## src/rtl/memarb.sv

```systemverilog
// Two-requester arbiter sharing one memory port between instruction fetch and load/store.
// Each request is latched, driven through a req/ack handshake and answered with a one-cycle valid pulse.
module memarb #(
    parameter int N  = 64,
    parameter int TO = 31
) (
    input  logic         clk,
    input  logic         reset,
    input  logic         ireq,
    input  logic [31:0]  iadr,
    output logic [31:0]  instr,
    output logic         ival,
    output logic         istall,
    input  logic         dreq,
    input  logic [1:0]   dwrite,
    input  logic [N-1:0] dadr,
    input  logic [N-1:0] dwdata,
    output logic [N-1:0] drdata,
    output logic         dval,
    output logic         dstall,
    output logic         m_req,
    output logic [1:0]   m_write,
    output logic [N-1:0] m_adr,
    output logic [N-1:0] m_wdata,
    input  logic [N-1:0] m_rdata,
    input  logic         m_ack,
    output logic         err
);

    typedef enum logic [1:0] {
        IDLE  = 2'd0,
        GNT_I = 2'd1,
        GNT_D = 2'd2,
        RESP  = 2'd3
    } state_t;

    state_t         state_q;
    logic           last_d_q;      // 1 when the most recent grant went to the data side
    logic [7:0]     cnt_q;
    logic           m_req_q;
    logic [1:0]     m_write_q;
    logic [N-1:0]   m_adr_q;
    logic [N-1:0]   m_wdata_q;
    logic [31:0]    instr_q;
    logic [N-1:0]   drdata_q;
    logic           ival_q;
    logic           dval_q;
    logic           err_q;

    logic [31:0]    word_d;
    logic           pick_d_d;
    logic           timeout_d;

    always_comb begin
        // Big-endian word order within the returned doubleword
        word_d    = m_adr_q[2] ? m_rdata[31:0] : m_rdata[63:32];
        pick_d_d  = dreq & (~ireq | ~last_d_q);
        timeout_d = (cnt_q == 8'(TO - 1));
    end

    always_ff @(posedge clk or posedge reset) begin
        if (reset) begin
            state_q   <= IDLE;
            last_d_q  <= 1'b0;
            cnt_q     <= '0;
            m_req_q   <= 1'b0;
            m_write_q <= '0;
            m_adr_q   <= '0;
            m_wdata_q <= '0;
            instr_q   <= '0;
            drdata_q  <= '0;
            ival_q    <= 1'b0;
            dval_q    <= 1'b0;
            err_q     <= 1'b0;
        end else begin
            ival_q <= 1'b0;
            dval_q <= 1'b0;
            case (state_q)
                IDLE: begin
                    if (ireq | dreq) begin
                        m_req_q  <= 1'b1;
                        cnt_q    <= '0;
                        last_d_q <= pick_d_d;
                        if (pick_d_d) begin
                            state_q   <= GNT_D;
                            m_write_q <= dwrite;
                            m_adr_q   <= dadr;
                            m_wdata_q <= dwdata;
                        end else begin
                            state_q   <= GNT_I;
                            m_write_q <= 2'd0;
                            m_adr_q   <= {{(N-32){1'b0}}, iadr};
                            m_wdata_q <= '0;
                        end
                    end
                end
                GNT_I, GNT_D: begin
                    if (m_ack) begin
                        m_req_q <= 1'b0;
                        state_q <= RESP;
                        if (state_q == GNT_I) begin
                            instr_q <= word_d;
                            ival_q  <= 1'b1;
                        end else begin
                            drdata_q <= (m_write_q == 2'd0) ? {{(N-32){1'b0}}, word_d} : '0;
                            dval_q   <= 1'b1;
                        end
                    end else if (timeout_d) begin
                        // Memory never answered: complete with a zero result and flag it
                        m_req_q <= 1'b0;
                        state_q <= RESP;
                        err_q   <= 1'b1;
                        if (state_q == GNT_I) begin
                            instr_q <= '0;
                            ival_q  <= 1'b1;
                        end else begin
                            drdata_q <= '0;
                            dval_q   <= 1'b1;
                        end
                    end else begin
                        cnt_q <= cnt_q + 8'd1;
                    end
                end
                RESP: begin
                    state_q <= IDLE;
                end
                default: begin
                    state_q <= IDLE;
                end
            endcase
        end
    end

    assign instr   = instr_q;
    assign ival    = ival_q;
    assign drdata  = drdata_q;
    assign dval    = dval_q;
    assign m_req   = m_req_q;
    assign m_write = m_write_q;
    assign m_adr   = m_adr_q;
    assign m_wdata = m_wdata_q;
    assign err     = err_q;
    assign istall  = ireq & ~ival_q;
    assign dstall  = dreq & ~dval_q;

endmodule

```

## config.mk

```make
export PLATFORM = ihp-sg13g2
export DESIGN_NAME = memarb
export DESIGN_NICKNAME = d
export VERILOG_FILES = /design/src/rtl/memarb.sv
export SDC_FILE = /design/constraint.sdc
export NUM_CORES = 1
export LEC_CHECK = 0
export BUFFER_PORTS_ARGS = -buffer_cell sg13g2_buf_2
export CAP_MARGIN = 25
export CORE_MARGIN = 20
export CORE_UTILIZATION = 25
export CTS_CLUSTER_SIZE = 7
export DETAILED_ROUTE_END_ITERATION = 8
export PLACE_DENSITY = 0.55
export SLEW_MARGIN = 0
export SYNTH_ARGS = -nofsm -noshare
export SYNTH_HDL_FRONTEND = slang
export SYNTH_SLANG_ARGS = --single-unit
```

## constraint.sdc

```tcl
create_clock -name clk -period 3.44 [get_ports clk]
set_input_delay 0 -clock clk [delete_from_list [all_inputs] [get_ports clk]]
set_output_delay 0 -clock clk [all_outputs]
set_load 0.05 [all_outputs]
```

==> reports/metrics.yaml <==
grt_use_total_pct: 6.843
min_to: "m_adr[2]"
vias: 8460
drt_iter0_drc: 320
outcome: "finished clean"
postCtsSetupBuffers: 0
num_rows: 68
slew-limit-headroom_pct: 85.69
fill_cells: 4136
fmax_mhz: 535.8
start_util_pct: 25.55
dp_cells: 1391
cts_tree: "done"
seq_area_frac_synth_pct: 59.48
path_class: "input port to flop"
final_max_slew_viol_count: 0
fin_crit_ps: 1866
synth.distinct_cells: 30
stdcell_count: 1591
grtUsagemetal2_pct: 16.22
drc: 0
placed_area_mm2: 0.02094
core_area_mm2: 0.06737
post-route-period-util_pct: 54.26
worstRegToRegCells: 6
finalInstanceArea_mm2: 0.02519
tns_ps: 0
cap_violations: 0
ys.warnings.count: 1
globalRoutemetal3Util_pct: 11.39
synth-seq-cells: 209
power_leakage_uw: 2.854
synthFlopType: "dfrbpq_1"
ff_latch_area_mm2: 0.01024
startpoint_type: "input port"
syn_area_per_cell_um2: 18.81
fin_skew_ps: 7.855
routed_wl_um: 49290
critPathRequiredTime_ps: 3610
post-route-util_pct: 37.39
tightestPinTransition_ps: 358.7
gp_routability_congestion: 0.6279
finalHoldViolCount: 0
grt_max_degree: 9
place_hpwl_um: 38230
final_net_count: 1821
dieHeight_um: 302.4
die_x_um: 302.4
pre_cts_ws_ps: 1695
setup_viol_count_final: 0
arrival_ps: 2030
post_drt_wl_per_cell_um: 30.98
cts_buffers: 39
dieArea_mm2: 0.09145
power.density_mw_per_mm2: 442.6
antenna_found_initial: 0
r2r-start: "last_d_q"
portBuffers: 430
clkTransAtPathRegs_ps: 20
first_pass_iters: 4
clk_latency_ps: 290
htreeDepth: 3
rsz0062_at_grt: "false"
vdd_drop_max_v: 0.003539
antennaDiodeCount: 0
viasPerCell: 5.317
crit_fanout: 8
ant_nets: 0
multi_input_area_mm2: 0.005235
clock_path_buffers: 3
r2r_setup_slack_ps: 1610
worst_slack_ps: 1574
cts.sinks: 209
r2r_end: "m_adr[15]"
synth_area_mm2: 0.01722
drive_above_1_share_pct: 30.30
end_kind: "flop"
top_usage_layer: "Metal2"
grt_pass1_wl_um: 72420
overflow: 0
hold_start: "iadr[2]"
tapCellCount: 0
first_global_vias: 9417
boundaryPins: 463
grt_use_metal4_pct: 0.2549
holdPathStages: 3
min_path_type: "input port to flop"
area_delta_synth_final_pct: 46.30
postSynthCellCount: 915
root_buffer: "buf_8"
drv_fanout: 0
## Yosys cell counts, types with 2 or more instances
cell type | count | area (µm²)
buf_2 | 27 | 244.9
nand2b_2 | 2 | 29.03
buf_16 | 8 | 362.9
buf_4 | 3 | 43.55
and2_1 | 4 | 36.29
nor2b_2 | 2 | 25.40
nor2_1 | 72 | 522.5
mux2_1 | 64 | 1161
dfrbpq_1 | 209 | 10240
nand2b_1 | 2 | 18.14
nand4_1 | 3 | 32.66
nor2b_1 | 35 | 317.5
a21o_1 | 66 | 838.3
buf_1 | 42 | 304.8
nand3_1 | 8 | 72.58
xor2_1 | 3 | 43.55
nand2_1 | 100 | 725.8
o21ai_1 | 106 | 961.6
xnor2_1 | 2 | 29.03
buf_8 | 9 | 212.3
a21oi_1 | 35 | 317.5
inv_1 | 104 | 566.1
nor2_2 | 2 | 21.77
## cells in the final DEF (no fill, tap or decap), types with 2 or more instances in the layout
cell type,n
dfrbpq_1,209
nor2b_1,35
nand3_1,8
nor2_2,2
buf_16,32
nand2b_2,2
nor2b_2,2
a21oi_1,35
nor2_1,72
a21o_1,66
buf_1,103
buf_8,9
nand4_1,3
dlygate4sd3_1,158
and2_1,4
xor2_1,3
tielo,32
buf_2,430
mux2_1,64
o21ai_1,106
nand2b_1,2
nand2_1,100
inv_1,104
xnor2_1,2
## repair_timing
| action | 4_1_cts | 5_1_grt |
|---|---|---|
| setup endpoints to repair | 0 | 0 |
| resized for setup | 0 | 0 |
| hold buffers | 158 | 0 |
| endpoints found under the hold margin | 140 | 0 |
## worst max-delay path, stage by stage
cell           delay (ps)
dlygate4sd3_1         360
buf_2                 100
inv_1                  50
a21oi_1               290
buf_1                 270
buf_1                 240
mux2_1                210
dlygate4sd3_1         390
mux2_1                120
## area by class of cell
| class | instances | area share (%) |
|---|---|---|
| Tie cell | 32 | 0.9221 |
| Inverter | 104 | 2.255 |
| Sequential cell | 209 | 40.65 |
| Timing Repair Buffer | 692 | 28.76 |
| Clock inverter | 1 | 0.02161 |
| Clock buffer | 41 | 6.606 |
| Multi-Input combinational cell | 512 | 20.78 |
## registers in the layout (all words and copies together) (netlist names)
name,cells
m_write,2
ival,1
err,1
last_d_q,1
m_adr,64
m_req,1
cnt_q,8
instr,32
state_q,2
drdata,32
dval,1
m_wdata,64
## metrics by stage
stage          hold WS, ps  total power (µW)
2_1_floorplan        110.0              7660
3_3_place_gp         174.0              8742
3_5_place_dp         179.7              8765
4_1_cts             0.1438             11230
5_1_grt              2.724             11610
6_report             18.66             11150
## power by group
part | total, µW | switching [µW] | internal [µW]
clock network | 2300 | 758 | 1540
registers | 4940 | 329 | 4610
logic | 3910 | 2640 | 1270
total | 11100 | 3730 | 7410
## kinds of logic (layout without fill, tap and decap cells)
family	count (synthesis)	after routing	share of synthesized area, %
compound gates	208	208	12.38
xor+xnor	5	5	0.4216
buf+inv	193	838	10.08
flops	209	209	59.48
mux	64	64	6.745
other cells	1	32	0.04216
simple gates	235	235	10.86
## per-layer routing
metal	wire length (µm)	vias up
Metal5	0	-
Metal4	950	0
Metal3	22620	103
Metal2	25720	3954
Metal1	-	4403
## worst max-delay path by stage
stage | from | end | cells after the start
3_3_place_gp | last_d_q | m_wdata[43] | 7
4_1_cts | dreq | m_adr[20] | 9
6_report | dreq | m_adr[15] | 9
2_1_floorplan | reset | cnt_q[0] | 1
5_1_grt | dreq | m_wdata[56] | 10
3_5_place_dp | last_d_q | m_wdata[48] | 7
(Power assumes the default switching activity.)
